==> src/rtl/decoder.sv <==
// ---------------------------------------------------------------------------
// decoder
//   Parameterised binary-to-one-hot decoder with enable and registered output.
//   Used as the register-file write-select decoder: each output bit drives the
//   write enable of one register, so the word is registered to keep those
//   enables glitch-free and aligned to the clock.
//
//   The combinational decode is a tree of small enable-gated sub-decoders.
//   The top stage consumes one index bit (odd widths) or two (even widths).
//   Every following stage consumes two more bits, with one 2-to-4 decoder per
//   parent output. A disabled parent therefore forces all of its leaves low.
//
// Parameters
//   INPUT_WIDTH : index width (1..8); output width is 2**INPUT_WIDTH
//
// Ports
//   clk   : system clock, rising-edge active
//   reset : asynchronous active-high reset, clears out
//   en    : decode enable; 0 makes the next registered word all zeros
//   in    : binary index to decode
//   out   : registered one-hot (or all-zero) select word
// ---------------------------------------------------------------------------

// Enable-gated leaf decoder: BITS-bit select to 2**BITS one-hot outputs.
module dec_stage #(
    parameter int BITS = 2
) (
    input  logic                 en,
    input  logic [BITS-1:0]      sel,
    output logic [2**BITS-1:0]   y
);

    always_comb begin
        y = '0;
        if (en) begin
            y[sel] = 1'b1;
        end
    end

endmodule

module decoder #(
    parameter int INPUT_WIDTH = 5
) (
    input  logic                        clk,
    input  logic                        reset,
    input  logic                        en,
    input  logic [INPUT_WIDTH-1:0]      in,
    output logic [2**INPUT_WIDTH-1:0]   out
);

    localparam int OUT_W      = 2**INPUT_WIDTH;
    // Odd widths start with a 1-to-2 stage so every later stage is 2-to-4.
    localparam int FIRST_BITS = (INPUT_WIDTH % 2 == 1) ? 1 : 2;
    localparam int NUM_STAGES = (INPUT_WIDTH - FIRST_BITS) / 2 + 1;

    logic [OUT_W-1:0] next;

    for (genvar s = 0; s < NUM_STAGES; s++) begin : stg
        // CONS index bits (from the MSB down) are already decoded above this
        // stage, so it has 2**CONS parent enables and consumes B more bits.
        localparam int CONS  = (s == 0) ? 0 : FIRST_BITS + 2 * (s - 1);
        localparam int B     = (s == 0) ? FIRST_BITS : 2;
        localparam int NODES = 2**CONS;
        localparam int LEAF  = 2**B;

        logic [NODES-1:0]      parent;
        logic [NODES*LEAF-1:0] y;

        if (s == 0) begin : g_root
            assign parent = en;
        end else begin : g_inner
            assign parent = stg[s-1].y;
        end

        // Parent node i already encodes the upper CONS bits as value i, so
        // its child k lands at i*LEAF+k; at the last stage that equals in.
        for (genvar i = 0; i < NODES; i++) begin : node
            dec_stage #(
                .BITS (B)
            ) u_dec (
                .en  (parent[i]),
                .sel (in[INPUT_WIDTH-1-CONS -: B]),
                .y   (y[i*LEAF +: LEAF])
            );
        end
    end

    assign next = stg[NUM_STAGES-1].y;

    // Output register bank; reset clears it without waiting for a clock edge.
    always_ff @(posedge clk or posedge reset) begin
        if (reset) begin
            out <= '0;
        end else begin
            out <= next;
        end
    end

endmodule

==> config.mk <==
export PLATFORM = ihp-sg13g2
export DESIGN_NAME = decoder
export DESIGN_NICKNAME = d
export VERILOG_FILES = /design/src/rtl/decoder.sv
export SDC_FILE = /design/constraint.sdc
export NUM_CORES = 1
export LEC_CHECK = 0
export BUFFER_PORTS_ARGS = -buffer_cell sg13g2_buf_2
export CELL_PAD_IN_SITES_DETAIL_PLACEMENT = 0
export CELL_PAD_IN_SITES_GLOBAL_PLACEMENT = 1
export CORE_MARGIN = 25
export CORE_UTILIZATION = 35
export DETAILED_ROUTE_END_ITERATION = 7
export PLACE_DENSITY_LB_ADDON = 0.1
export SLEW_MARGIN = 20
export SYNTH_ARGS = -nofsm -noshare
export SYNTH_HDL_FRONTEND = slang
export SYNTH_SLANG_ARGS = --single-unit
==> constraint.sdc <==
create_clock -name clk -period 1.4 [get_ports clk]
set_input_delay 0.28 -clock clk [delete_from_list [all_inputs] [get_ports clk]]
set_output_delay 0.28 -clock clk [all_outputs]
set_load 0.05 [all_outputs]
After elaboration in Yosys (flattened, before gate mapping)
Index checks and enable logic that the tools add are counted.
{"block": "classes", "n_lt_le_gt_ge": 6, "mux": 17, "reduce_logical": 3}
{"op": "$mux W4", "n": 10}
{"op": "$lt A2 B3 Y1 const B", "n": 2}
{"op": "$demux W1 S2", "n": 2}
{"op": "$ge A2 B1 Y1 const B", "n": 2}
{"op": "$logic_and A1 B1 Y1", "n": 3}
{"op": "$mux W1", "n": 3}
{"op": "$lt A1 B2 Y1 const B", "n": 1}
{"op": "$mux W2", "n": 1}
{"op": "$demux W1 S1", "n": 1}
{"op": "$ge A1 B1 Y1 const B", "n": 1}
{"block": "totals", "register_bits": 32, "inputBits": 8, "output_inout_bits": 32, "word_cells": 27}

Logic depth before layout (Yosys ltp)
Gate-level depths: netlist of run 1.
{"block": "depth", "ltp_word": 7, "ltp_mapped": 3, "ltp_nobuf": 2}

By module
Synthesis of run 1 repeated with hierarchy kept, for this count alone.
{"block": "unflattened", "hier_cells": 104, "area_unflattened_um2": 2409.5}
{"mod": "decoder", "n_inst": 1, "cells_per_inst": 33, "area_each_um2": 1574.9, "seq_area_each_um2": 1567.6}
{"mod": "dec_stage at stg[1].node[0].u_dec ...", "n_inst": 9, "cells_per_inst": 7, "area_each_um2": 83.5, "seq_area_each_um2": 0.0}
{"mod": "dec_stage at stg[2].node[7].u_dec", "n_inst": 1, "cells_per_inst": 6, "area_each_um2": 61.7, "seq_area_each_um2": 0.0}
{"mod": "dec_stage at stg[0].node[0].u_dec", "n_inst": 1, "cells_per_inst": 2, "area_each_um2": 21.8, "seq_area_each_um2": 0.0}

Worst setup path after synthesis of run 1
No wires, ideal clock.
{"block": "synth_path", "path_type": "input port to flip-flop", "startpoint": "input port in[4]", "endpoint": "register out[4]", "setup_time_ns": 0.129, "arrival_time_ns": 0.603, "required_ns": 1.271, "setup_slack_ns": 0.668, "cell_stages": 3, "n_path_buf": 1, "cell_sequence": "nand2b_2 > buf_8 > nor3_2"}
{"block": "synth_between", "elab_chain_len": 7, "word_cells_on_any_way": 8, "classes_between": "2 x order compare; 5 x mux; 1 x reduce/logical"}
{"element": "from (decl)", "line_no": "48", "text": "input logic [INPUT_WIDTH-1:0] in,"}
{"element": "$lt A1 B2 Y1 (implied by the code) or $ge A1 B1 Y1 (tied branches)", "line_no": "36", "text": "y[sel] = 1'b1;"}
{"element": "$logic_and A1 B1 Y1 (implied by the code)", "line_no": "36"}
{"element": "$mux W1 (implied by the code)", "line_no": "36"}
{"element": "$demux W1 S1 *", "line_no": "36"}
{"element": "$mux W2 *", "line_no": "35", "text": "if (en) begin"}
{"element": "$mux W4 * (2 in a row)", "line_no": "35"}
{"element": "net next[4]", "line_no": "57", "text": "logic [OUT_W-1:0] next;"}
{"element": "to (signal assigned)", "line_no": "96", "text": "out <= next;"}
{"element": "to (decl)", "line_no": "49", "text": "output logic [2**INPUT_WIDTH-1:0] out"}
Mark *: on every way through the listed nets, which the timed path passes. The rest lies on a longest branch.

Worst setup path in the final report of run 1
{"block": "layout_path", "startpoint": "register out[26]", "endpoint": "output port out[26]"}
No word-level cell between the ends.

==> results of run 1 <==
[kinds of logic after synthesis]
group                  count (synthesis)  share of synthesized area
buffers and inverters                  5                    0.03171
DFF                                   32                     0.7404
and+or+nand+nor                       43                     0.2279
[placed cells by master (no fill, tap or decap)]
| master | instances |
|---|---|
| sg13g2_buf_4 | 10 |
| sg13g2_nor3_1 | 18 |
| sg13g2_nand2b_2 | 5 |
| sg13g2_buf_2 | 39 |
| sg13g2_nand2_2 | 1 |
| sg13g2_buf_8 | 1 |
| sg13g2_nand4_1 | 1 |
| sg13g2_inv_1 | 1 |
| sg13g2_nor3_2 | 10 |
| sg13g2_dfrbpq_1 | 32 |
| sg13g2_nand2_1 | 2 |
| sg13g2_or2_1 | 2 |
| sg13g2_buf_1 | 5 |
| sg13g2_nor2_1 | 4 |
[power by group]
part	internal (µW)	switching [µW]	total [µW]
Combinational	24.9	61.7	86.6
Sequential	1250	1.20	1250
Clock	234	189	423
Total	1510	252	1760
[metal layers]
metal   GRT usage  wire length, µm
Metal5          0                0
Metal4          0               21
Metal3    0.05872             1834
Metal2    0.08978             2180
[per-stage QoR]
stage          setup WS (ps)  area, µm²  utilization  cells
6_report               582.3       2615       0.4475    131
5_1_grt                530.7       2615       0.4475    131
4_1_cts                559.2       2615       0.4475    131
3_5_place_dp           457.4       2484       0.4252    122
3_3_place_gp           476.3       2484       0.4252    122
2_1_floorplan          358.1       2117            -     80
[path summary, 6_finish.rpt]
path,slack (ps),endpoint,cells after the start
max,580,out[26],1
min,290,out[27],3
max in group asynchronous,700,out[21],3
min in group asynchronous,430,out[12],2
[cell type report]
| cell class | count | area share |
|---|---|---|
| Multi-Input combinational cell | 43 | 0.1846 |
| Timing Repair Buffer | 46 | 0.1638 |
| Sequential cell | 32 | 0.5996 |
| Inverter | 1 | 0.002082 |
| Clock buffer | 9 | 0.04997 |
==> impl_results.html, run 1 <==
<table>
<tr><th>Metric</th><th>Value</th></tr>
<tr><th colspan="2">Worst setup path</th></tr>
<tr><td>WP data required</td><td>1120 ps</td></tr>
<tr><td>Top cell family by delay on the critical path</td><td>flip-flops</td></tr>
<tr><td>Critical path launch point</td><td>out[26]</td></tr>
<tr><td>Critical Path Max Stage Delay</td><td>180 ps</td></tr>
<tr><td>Worst Path Class, Setup</td><td>reg2out</td></tr>
<tr><td>CP endpoint kind</td><td>output pin</td></tr>
<tr><td>Highest net fanout along the worst path</td><td>1</td></tr>
<tr><td>Slowest cell on crit path</td><td>sg13g2_dfrbpq_1</td></tr>
<tr><td>Count of buffering cells on the critical path with inverters included</td><td>1</td></tr>
<tr><td>Nature of the critical path startpoint</td><td>flop</td></tr>
<tr><td>Ordered cell list for the critical path</td><td>buf_2</td></tr>
<tr><td>Arrival time of data at the critical path endpoint</td><td>540 ps</td></tr>
<tr><th colspan="2">Timing</th></tr>
<tr><td>Fin crit share</td><td>0.5841</td></tr>
<tr><td>Hold violation total from the final report</td><td>0</td></tr>
<tr><td>Max-fanout violation count</td><td>0</td></tr>
<tr><td>Final-report max-slew violation count</td><td>0</td></tr>
<tr><td>Setup tns final</td><td>0 ps</td></tr>
<tr><td>Unrepaired setup endpoints after global routing</td><td>no</td></tr>
<tr><td>Final worst hold slack</td><td>292.1 ps</td></tr>
<tr><td>Final Setup Violations</td><td>0</td></tr>
<tr><td>Minimum clock period after layout</td><td>817.7 ps</td></tr>
<tr><td>Maximum clock frequency</td><td>1223 MHz</td></tr>
<tr><td>Max transition margin</td><td>0.9199</td></tr>
<tr><td>Least-Margin Pin Slew</td><td>201.0 ps</td></tr>
<tr><th colspan="2">Power</th></tr>
<tr><td>Post-route total power</td><td>1757 µW</td></tr>
<tr><td>Pwr Density</td><td>672.0 nW/µm²</td></tr>
<tr><td>Leakage power summed over all cells</td><td>0.2139 µW</td></tr>
<tr><td>Largest voltage drop on the vdd net</td><td>4.193 mV</td></tr>
<tr><th colspan="2">Die</th></tr>
<tr><td>Die span in x</td><td>127.8 µm</td></tr>
<tr><td>Initial cell density of the core</td><td>0.3624</td></tr>
<tr><td>Area of the die</td><td>16330 µm²</td></tr>
<tr><td>Area of the core</td><td>5842 µm²</td></tr>
<tr><td>Die Span Y</td><td>127.8 µm</td></tr>
<tr><td>Tap cell instance count</td><td>0</td></tr>
<tr><td>Count of pins on the block boundary</td><td>40</td></tr>
<tr><td>Number of placement rows</td><td>20</td></tr>
<tr><th colspan="2">Cells and area</th></tr>
<tr><td>Total area of multi-input combinational cells</td><td>482.6 µm²</td></tr>
<tr><td>Number of antenna cells inserted</td><td>0</td></tr>
<tr><td>Storage cell area</td><td>1568 µm²</td></tr>
<tr><td>Ratio of cells with drive above 1 in the final layout</td><td>0.5038</td></tr>
<tr><td>Synth-to-Final Area Change</td><td>23.48%</td></tr>
<tr><td>Number of flip-flops under the largest register name</td><td>32</td></tr>
<tr><td>Largest registers in the final layout</td><td>out x32</td></tr>
<tr><td>Number of filler cells placed in the layout</td><td>354</td></tr>
<tr><td>Number of nets in the final layout</td><td>141</td></tr>
<tr><td>Top reg by flops</td><td>out</td></tr>
<tr><th colspan="2">Global routing</th></tr>
<tr><td>Via count of the first global-routing pass</td><td>801</td></tr>
<tr><td>Number of antenna violations at the first check in global routing</td><td>0</td></tr>
<tr><td>GR Overflow Total</td><td>0</td></tr>
<tr><td>Largest net degree at the start of global routing</td><td>9</td></tr>
<tr><td>Wire length of the first global-routing pass</td><td>5796 µm</td></tr>
<tr><td>Total Routing Usage GR</td><td>0.03624</td></tr>
<tr><th colspan="2">CTS</th></tr>
<tr><td>CTS max path bufs</td><td>2</td></tr>
<tr><td>Number of buffers inserted to repair setup after CTS</td><td>0</td></tr>
<tr><td>TritonCTS clock tree</td><td>done</td></tr>
<tr><td>Post-cts hold buffer count</td><td>0</td></tr>
<tr><td>Depth of the CTS H-tree</td><td>3</td></tr>
<tr><td>CTS root buffer</td><td>sg13g2_buf_4</td></tr>
<tr><td>Number of sinks driven by the clock tree</td><td>32</td></tr>
<tr><td>Gates resized, CTS repair</td><td>0</td></tr>
<tr><td>Clock input transition at the sequential cells of the worst setup and hold paths</td><td>40 ps</td></tr>
<tr><td>Num CTS Buffers</td><td>9</td></tr>
<tr><th colspan="2">Logic synthesis</th></tr>
<tr><td>Top flip-flop cell by instance count after synthesis</td><td>sg13g2_dfrbpq_1</td></tr>
<tr><td>Yosys top cell by area</td><td>sg13g2_dfrbpq_1</td></tr>
<tr><td>Proportion of netlist area held by the largest area contributor</td><td>0.7404</td></tr>
<tr><td>Count of cell types in the netlist</td><td>13</td></tr>
<tr><td>Post-Syn Area per Cell</td><td>26.47 µm²</td></tr>
<tr><td>Total nets after synthesis</td><td>88</td></tr>
<tr><td>List of most frequent post-synthesis cells</td><td>sg13g2_dfrbpq_1 (32), sg13g2_nor3_1 (18), sg13g2_nor3_2 (10)</td></tr>
<tr><td>Sequential-to-total area share from yosys stat</td><td>0.7404</td></tr>
<tr><td>Warning count from the yosys run</td><td>1</td></tr>
<tr><td>Register bit count reported by yosys</td><td>32</td></tr>
<tr><td>Post-Syn Instances</td><td>80</td></tr>
<tr><td>Post-synthesis cell area</td><td>2117 µm²</td></tr>
<tr><td>Most frequent cell after synthesis</td><td>sg13g2_dfrbpq_1</td></tr>
<tr><td>Leading cell types by total area after synthesis</td><td>sg13g2_dfrbpq_1 (74%), sg13g2_nor3_1 (7.7%), sg13g2_nor3_2 (7.7%)</td></tr>
<tr><th colspan="2">Hold path</th></tr>
<tr><td>Kind of path behind the tightest hold check</td><td>in2reg</td></tr>
<tr><td>Start point of the worst hold path</td><td>in[4]</td></tr>
<tr><th colspan="2">Placed design</th></tr>
<tr><td>Routability cong.</td><td>0.5097</td></tr>
<tr><td>Estimated wirelength of the detail-placed design</td><td>3134 µm</td></tr>
<tr><td>Input/output buffers</td><td>39</td></tr>
<tr><th colspan="2">Routing</th></tr>
<tr><td>Number of violations reported at the end of detailed-routing iteration 0</td><td>34</td></tr>
<tr><td>Residual DRC</td><td>0</td></tr>
<tr><td>Routed Wire Length</td><td>4036 µm</td></tr>
<tr><td>Routed wirelength normalized by instance count</td><td>30.81 µm</td></tr>
<tr><td>Via count</td><td>733</td></tr>
<tr><td>Post-DRT Antenna Nets</td><td>0</td></tr>
<tr><td>Total iterations of the first detailed-routing run</td><td>5</td></tr>
<tr><td>Vias per std cell</td><td>5.595</td></tr>
<tr><th colspan="2">Outcome</th></tr>
<tr><td>Run status</td><td>finished, final reports clean</td></tr>
<tr><th colspan="2">Job</th></tr>
<tr><td>Maxcap violations</td><td>0</td></tr>
</table>
(Power assumes the default switching activity.)
==> inputs of run 2 (changes only) <==
- clock period: 1.4 -> 0.8 ns (I/O delays scaled with it)
==> run 2 against run 1 <==
Clock-buffer cell count unchanged. Non-clock buffer count increased by 1. Critical path depth unchanged. Core utilization rose by 0.40 points. First-iteration DRC count down 18%. Worst setup slack lost 490 ps. Cell count increased by 0.76%. Via count is 1.2% higher. Clock power increased by 78%. Largest power group unchanged.
==> impl_results.html, run 2 (synthesized netlist as in run 1, its figures left out) <==
<table>
<tr><th>Metric</th><th>Value</th></tr>
<tr><th colspan="2">Outcome</th></tr>
<tr><td>Run status</td><td>finished, final reports clean</td></tr>
<tr><th colspan="2">Power</th></tr>
<tr><td>Largest voltage drop on the vdd net</td><td>5.284 mV</td></tr>
<tr><td>Pwr Density</td><td>1173 nW/µm²</td></tr>
<tr><td>Post-route total power</td><td>3094 µW</td></tr>
<tr><td>Leakage power summed over all cells</td><td>0.2133 µW</td></tr>
<tr><th colspan="2">Cells and area</th></tr>
<tr><td>Most common cell after layout, fill and taps aside</td><td>sg13g2_buf_2</td></tr>
<tr><td>Top reg by flops</td><td>out</td></tr>
<tr><td>Synth-to-Final Area Change</td><td>24.59%</td></tr>
<tr><td>Number of nets in the final layout</td><td>142</td></tr>
<tr><td>Number of flip-flops under the largest register name</td><td>32</td></tr>
<tr><td>Number of filler cells placed in the layout</td><td>350</td></tr>
<tr><td>Number of antenna cells inserted</td><td>0</td></tr>
<tr><td>Largest registers in the final layout</td><td>out x32</td></tr>
<tr><td>Most frequent cells in the layout</td><td>sg13g2_buf_2 (40), sg13g2_dfrbpq_1 (32), sg13g2_nor3_1 (18)</td></tr>
<tr><td>Ratio of cells with drive above 1 in the final layout</td><td>0.5379</td></tr>
<tr><td>Post-layout instance count excluding filler cells</td><td>132</td></tr>
<tr><th colspan="2">Global routing</th></tr>
<tr><td>Largest net degree at the start of global routing</td><td>9</td></tr>
<tr><td>Number of antenna violations at the first check in global routing</td><td>0</td></tr>
<tr><td>Total Routing Usage GR</td><td>0.03775</td></tr>
<tr><td>Via count of the first global-routing pass</td><td>825</td></tr>
<tr><td>Wire length of the first global-routing pass</td><td>6084 µm</td></tr>
<tr><td>GR Overflow Total</td><td>0</td></tr>
<tr><th colspan="2">Worst setup path</th></tr>
<tr><td>Count of buffering cells on the critical path with inverters included</td><td>1</td></tr>
<tr><td>Highest net fanout along the worst path</td><td>1</td></tr>
<tr><td>Total stage count of the critical path</td><td>1</td></tr>
<tr><td>CP endpoint</td><td>out[17]</td></tr>
<tr><td>Critical Path Max Stage Delay</td><td>180 ps</td></tr>
<tr><td>Worst Path Class, Setup</td><td>reg2out</td></tr>
<tr><td>Top cell family by delay on the critical path</td><td>flip-flops</td></tr>
<tr><td>Critical path launch point</td><td>out[17]</td></tr>
<tr><td>Nature of the critical path startpoint</td><td>flop</td></tr>
<tr><td>WP data required</td><td>640 ps</td></tr>
<tr><td>Arrival time of data at the critical path endpoint</td><td>540 ps</td></tr>
<tr><td>CP endpoint kind</td><td>output pin</td></tr>
<tr><td>Slowest cell on crit path</td><td>sg13g2_dfrbpq_1</td></tr>
<tr><td>Ordered cell list for the critical path</td><td>buf_2</td></tr>
<tr><th colspan="2">Job</th></tr>
<tr><td>Maxcap violations</td><td>0</td></tr>
<tr><th colspan="2">Die</th></tr>
<tr><td>Die span in x</td><td>127.8 µm</td></tr>
<tr><td>Area of the die</td><td>16330 µm²</td></tr>
<tr><td>Area of the core</td><td>5842 µm²</td></tr>
<tr><td>Count of pins on the block boundary</td><td>40</td></tr>
<tr><td>Tap cell instance count</td><td>0</td></tr>
<tr><td>Number of placement rows</td><td>20</td></tr>
<tr><td>Die Span Y</td><td>127.8 µm</td></tr>
<tr><td>Initial cell density of the core</td><td>0.3624</td></tr>
<tr><th colspan="2">CTS</th></tr>
<tr><td>Number of buffers inserted to repair setup after CTS</td><td>0</td></tr>
<tr><td>Number of sinks driven by the clock tree</td><td>32</td></tr>
<tr><td>CTS root buffer</td><td>sg13g2_buf_4</td></tr>
<tr><td>Clock input transition at the sequential cells of the worst setup and hold paths</td><td>40 ps</td></tr>
<tr><td>TritonCTS clock tree</td><td>done</td></tr>
<tr><td>Depth of the CTS H-tree</td><td>3</td></tr>
<tr><td>Post-cts hold buffer count</td><td>0</td></tr>
<tr><td>Num CTS Buffers</td><td>9</td></tr>
<tr><td>Gates resized, CTS repair</td><td>0</td></tr>
<tr><td>CTS max path bufs</td><td>2</td></tr>
<tr><th colspan="2">Timing</th></tr>
<tr><td>Least-Margin Pin Slew</td><td>212.0 ps</td></tr>
<tr><td>Hold violation total from the final report</td><td>0</td></tr>
<tr><td>Final worst hold slack</td><td>165.4 ps</td></tr>
<tr><td>Minimum clock period after layout</td><td>703.8 ps</td></tr>
<tr><td>Fin crit share</td><td>0.8798</td></tr>
<tr><td>Final-report max-slew violation count</td><td>0</td></tr>
<tr><td>Unrepaired setup endpoints after global routing</td><td>no</td></tr>
<tr><td>Maximum clock frequency</td><td>1421 MHz</td></tr>
<tr><td>Final Setup Violations</td><td>0</td></tr>
<tr><td>Max-fanout violation count</td><td>0</td></tr>
<tr><td>Max transition margin</td><td>0.9155</td></tr>
<tr><th colspan="2">Routing</th></tr>
<tr><td>Routed Wire Length</td><td>4173 µm</td></tr>
<tr><td>Metal3 wire length</td><td>1928 µm</td></tr>
<tr><td>Post-DRT Antenna Nets</td><td>0</td></tr>
<tr><td>Vias per std cell</td><td>5.621</td></tr>
<tr><td>Residual DRC</td><td>0</td></tr>
<tr><td>Number of violations reported at the end of detailed-routing iteration 0</td><td>28</td></tr>
<tr><td>Routed wirelength normalized by instance count</td><td>31.61 µm</td></tr>
<tr><td>Routed length on Metal2</td><td>2237 µm</td></tr>
<tr><td>Via count</td><td>742</td></tr>
<tr><td>Routed wl Metal4</td><td>7 µm</td></tr>
<tr><td>Total iterations of the first detailed-routing run</td><td>4</td></tr>
<tr><th colspan="2">Placed design</th></tr>
<tr><td>Estimated wirelength of the detail-placed design</td><td>3172 µm</td></tr>
<tr><td>Input/output buffers</td><td>39</td></tr>
<tr><td>Routability cong.</td><td>0.5075</td></tr>
<tr><td>Dpl cells</td><td>123</td></tr>
<tr><th colspan="2">Hold path</th></tr>
<tr><td>Kind of path behind the tightest hold check</td><td>in2reg</td></tr>
</table>
[run 2: cell count changes in the layout (fill, tap and decap cells not counted), sizes merged]
| cell | delta |
|---|---|
| buf | +1 |
[run 2: how the worst min path moves through the flow]
stage | end | depth (start not counted) | slack, ps | startpoint
6_report | out[5] | 3 | 170 | en
5_1_grt | out[5] | 3 | 150 | en
4_1_cts | out[5] | 3 | 160 | en
3_5_place_dp | out[5] | 3 | 390 | en
3_3_place_gp | out[5] | 3 | 390 | en
2_1_floorplan | out[21] | 2 | 280 | en
[run 2: through the flow]
step | util | setup TNS, ps | worst slack (ps) | cell area, µm²
floorplan | - | 0 | 186.5 | 2119
global placement | 0.4292 | -3.662 | -3.662 | 2508
detailed placement | 0.4292 | -1.544 | -1.544 | 2508
CTS | 0.4516 | 0 | 75.25 | 2638
global route | 0.4516 | 0 | 43.79 | 2638
finish | 0.4516 | 0 | 96.17 | 2638
[run 2: layer usage]
layer,vias up,share of wire,global-route usage
Metal1,404,-,-
Metal2,336,0.54,0.08920
Metal3,2,0.46,0.06448
Metal4,0,0.0017,0
Metal5,-,0,0
[run 2: cell type report]
| class | instances | area (µm²) | area share |
|---|---|---|---|
| clock buffers | 9 | 130.6 | 0.04952 |
| inverters | 1 | 7.258 | 0.002751 |
| multi-input cells | 43 | 482.6 | 0.1829 |
| flip-flops and latches | 32 | 1568 | 0.5942 |
| repair buffers | 47 | 450.0 | 0.1706 |
[run 2: power by group]
| part | switching [µW] | total, µW | internal, µW |
|---|---|---|---|
| clock network | 344 | 754 | 410 |
| logic | 109 | 156 | 47.4 |
| registers | 2.17 | 2180 | 2180 |
| total | 456 | 3090 | 2640 |
[run 2: worst min-delay path: cells and delay by family]
kind	cells	cell delay, ps
buffers and inverters	1	70
AND/OR/NAND/NOR	2	120
==> inputs of run 3 (changes only) <==
- clock period: 0.8 -> 0.86 ns (I/O delays scaled with it)
==> run 3 against run 2 <==
Power shrank 7.0%. Clock-buffer cell count is the same. Sequential power shrank 7%. Die area is the same. Hold slack lost 1.5 ps. Sequential share of layout area shrank 0.45 points. Final area grew 0.76%. Clock power shrank 7.6%. Sequential cell count is the same. Via count shrank 0.13%. Worst setup slack gained 50 ps. Combinational power shrank 4%. Critical path type unchanged. Largest power group unchanged.
==> impl_results.html, run 3 (synthesized netlist as in run 1, its figures left out) <==
<table>
<tr><th>Metric</th><th>Value</th></tr>
<tr><th colspan="2">CTS</th></tr>
<tr><td>CTS max path bufs</td><td>2</td></tr>
<tr><td>Depth of the CTS H-tree</td><td>3</td></tr>
<tr><td>Clock input transition at the sequential cells of the worst setup and hold paths</td><td>40 ps</td></tr>
<tr><td>Number of buffers inserted to repair setup after CTS</td><td>0</td></tr>
<tr><td>Num CTS Buffers</td><td>9</td></tr>
<tr><td>Post-cts hold buffer count</td><td>0</td></tr>
<tr><td>CTS root buffer</td><td>sg13g2_buf_4</td></tr>
<tr><td>Gates resized, CTS repair</td><td>0</td></tr>
<tr><td>TritonCTS clock tree</td><td>done</td></tr>
<tr><td>Number of sinks driven by the clock tree</td><td>32</td></tr>
<tr><th colspan="2">Routing</th></tr>
<tr><td>Vias per std cell</td><td>5.530</td></tr>
<tr><td>Total iterations of the first detailed-routing run</td><td>3</td></tr>
<tr><td>Routed Wire Length</td><td>4040 µm</td></tr>
<tr><td>Via count</td><td>741</td></tr>
<tr><td>Number of violations reported at the end of detailed-routing iteration 0</td><td>44</td></tr>
<tr><td>Post-DRT Antenna Nets</td><td>0</td></tr>
<tr><td>Routed wirelength normalized by instance count</td><td>30.15 µm</td></tr>
<tr><td>Residual DRC</td><td>0</td></tr>
<tr><th colspan="2">Job</th></tr>
<tr><td>Maxcap violations</td><td>0</td></tr>
<tr><th colspan="2">Cells and area</th></tr>
<tr><td>Number of flip-flops under the largest register name</td><td>32</td></tr>
<tr><td>Most frequent cells in the layout</td><td>sg13g2_buf_2 (41), sg13g2_dfrbpq_1 (32), sg13g2_nor3_1 (18)</td></tr>
<tr><td>Largest registers in the final layout</td><td>out x32</td></tr>
<tr><td>Number of antenna cells inserted</td><td>0</td></tr>
<tr><td>Utilization of the core after routing</td><td>0.4550</td></tr>
<tr><td>Ratio of cells with drive above 1 in the final layout</td><td>0.5224</td></tr>
<tr><td>Number of nets in the final layout</td><td>144</td></tr>
<tr><td>Top reg by flops</td><td>out</td></tr>
<tr><td>Synth-to-Final Area Change</td><td>25.54%</td></tr>
<tr><td>Most common cell after layout, fill and taps aside</td><td>sg13g2_buf_2</td></tr>
<tr><th colspan="2">Worst setup path</th></tr>
<tr><td>Highest net fanout along the worst path</td><td>1</td></tr>
<tr><td>Slowest cell on crit path</td><td>sg13g2_dfrbpq_1</td></tr>
<tr><td>Ordered cell list for the critical path</td><td>buf_2</td></tr>
<tr><td>Count of buffering cells on the critical path with inverters included</td><td>1</td></tr>
<tr><td>Arrival time of data at the critical path endpoint</td><td>540 ps</td></tr>
<tr><td>Critical Path Max Stage Delay</td><td>180 ps</td></tr>
<tr><td>Total stage count of the critical path</td><td>1</td></tr>
<tr><td>Nature of the critical path startpoint</td><td>flop</td></tr>
<tr><td>WP data required</td><td>690 ps</td></tr>
<tr><td>Top cell family by delay on the critical path</td><td>flip-flops</td></tr>
<tr><td>CP endpoint kind</td><td>output pin</td></tr>
<tr><td>Worst Path Class, Setup</td><td>reg2out</td></tr>
<tr><th colspan="2">Timing</th></tr>
<tr><td>Unrepaired setup endpoints after global routing</td><td>no</td></tr>
<tr><td>Setup tns final</td><td>0 ps</td></tr>
<tr><td>Fin crit share</td><td>0.8297</td></tr>
<tr><td>Maximum clock frequency</td><td>1401 MHz</td></tr>
<tr><td>Least-Margin Pin Slew</td><td>205.8 ps</td></tr>
<tr><td>Minimum clock period after layout</td><td>713.5 ps</td></tr>
<tr><td>Max transition margin</td><td>0.9179</td></tr>
<tr><td>Max-fanout violation count</td><td>0</td></tr>
<tr><td>Final Setup Violations</td><td>0</td></tr>
<tr><td>Final-report max-slew violation count</td><td>0</td></tr>
<tr><td>Hold violation total from the final report</td><td>0</td></tr>
<tr><th colspan="2">Global routing</th></tr>
<tr><td>Total Routing Usage GR</td><td>0.03725</td></tr>
<tr><td>GR Overflow Total</td><td>0</td></tr>
<tr><td>Number of antenna violations at the first check in global routing</td><td>0</td></tr>
<tr><td>Largest net degree at the start of global routing</td><td>9</td></tr>
<tr><td>Wire length of the first global-routing pass</td><td>6026 µm</td></tr>
<tr><td>Via count of the first global-routing pass</td><td>841</td></tr>
<tr><th colspan="2">Die</th></tr>
<tr><td>Number of placement rows</td><td>20</td></tr>
<tr><td>Count of pins on the block boundary</td><td>40</td></tr>
<tr><td>Die span in x</td><td>127.8 µm</td></tr>
<tr><td>Die Span Y</td><td>127.8 µm</td></tr>
<tr><td>Area of the die</td><td>16330 µm²</td></tr>
<tr><td>Area of the core</td><td>5842 µm²</td></tr>
<tr><td>Initial cell density of the core</td><td>0.3624</td></tr>
<tr><td>Tap cell instance count</td><td>0</td></tr>
<tr><th colspan="2">Placed design</th></tr>
<tr><td>Estimated wirelength of the detail-placed design</td><td>3087 µm</td></tr>
<tr><td>Routability cong.</td><td>0.5094</td></tr>
<tr><td>Input/output buffers</td><td>39</td></tr>
<tr><th colspan="2">Power</th></tr>
<tr><td>Post-route total power</td><td>2877 µW</td></tr>
<tr><td>Largest voltage drop on the vdd net</td><td>4.097 mV</td></tr>
<tr><td>Leakage power summed over all cells</td><td>0.2087 µW</td></tr>
<tr><td>Pwr Density</td><td>1082 nW/µm²</td></tr>
<tr><th colspan="2">Hold path</th></tr>
<tr><td>Hold Path Cell Cnt</td><td>3</td></tr>
<tr><td>Kind of path behind the tightest hold check</td><td>in2reg</td></tr>
<tr><th colspan="2">Outcome</th></tr>
<tr><td>Run status</td><td>finished, final reports clean</td></tr>
</table>
[run 3: path summary, 6_finish.rpt]
path	from	to	slack [ps]
worst max-delay path	out[20]	out[20]	150
worst min-delay path	in[4]	out[16]	160
max in group asynchronous	reset	out[14]	420
min in group asynchronous	reset	out[18]	250
[run 3: area by class of cell]
class / count / area [µm²]
Timing Repair Buffer: 49 / 469.9
Fill cell: 364 / 3184
Multi-Input combinational cell: 43 / 482.6
Inverter: 1 / 7.258
Clock buffer: 9 / 130.6
Sequential cell: 32 / 1568
[run 3: through the flow]
stage / std cells / instance area [µm²] / hold slack, ps / setup slack, ps
3_3_place_gp: 125 / 2527 / 398.9 / 62.67
6_report: 134 / 2658 / 163.9 / 146.5
3_5_place_dp: 125 / 2527 / 388.9 / 99.54
2_1_floorplan: 80 / 2119 / 292.7 / 234.5
4_1_cts: 134 / 2658 / 158.5 / 126.5
5_1_grt: 134 / 2658 / 157.9 / 97.85
[run 3: report_power, final]
group | switching, µW | internal [µW]
Clock | 316 | 381
Combinational | 102 | 47.4
Sequential | 2.06 | 2030
[run 3: metal layers]
layer | GRT usage | wire length, µm | up-vias | part of all wire
Metal1 | - | - | 406 | -
Metal2 | 0.09007 | 2134 | 335 | 0.53
Metal3 | 0.06204 | 1905 | 0 | 0.47
Metal4 | 0 | 0 | 0 | 0
Metal5 | 0 | 0 | - | 0
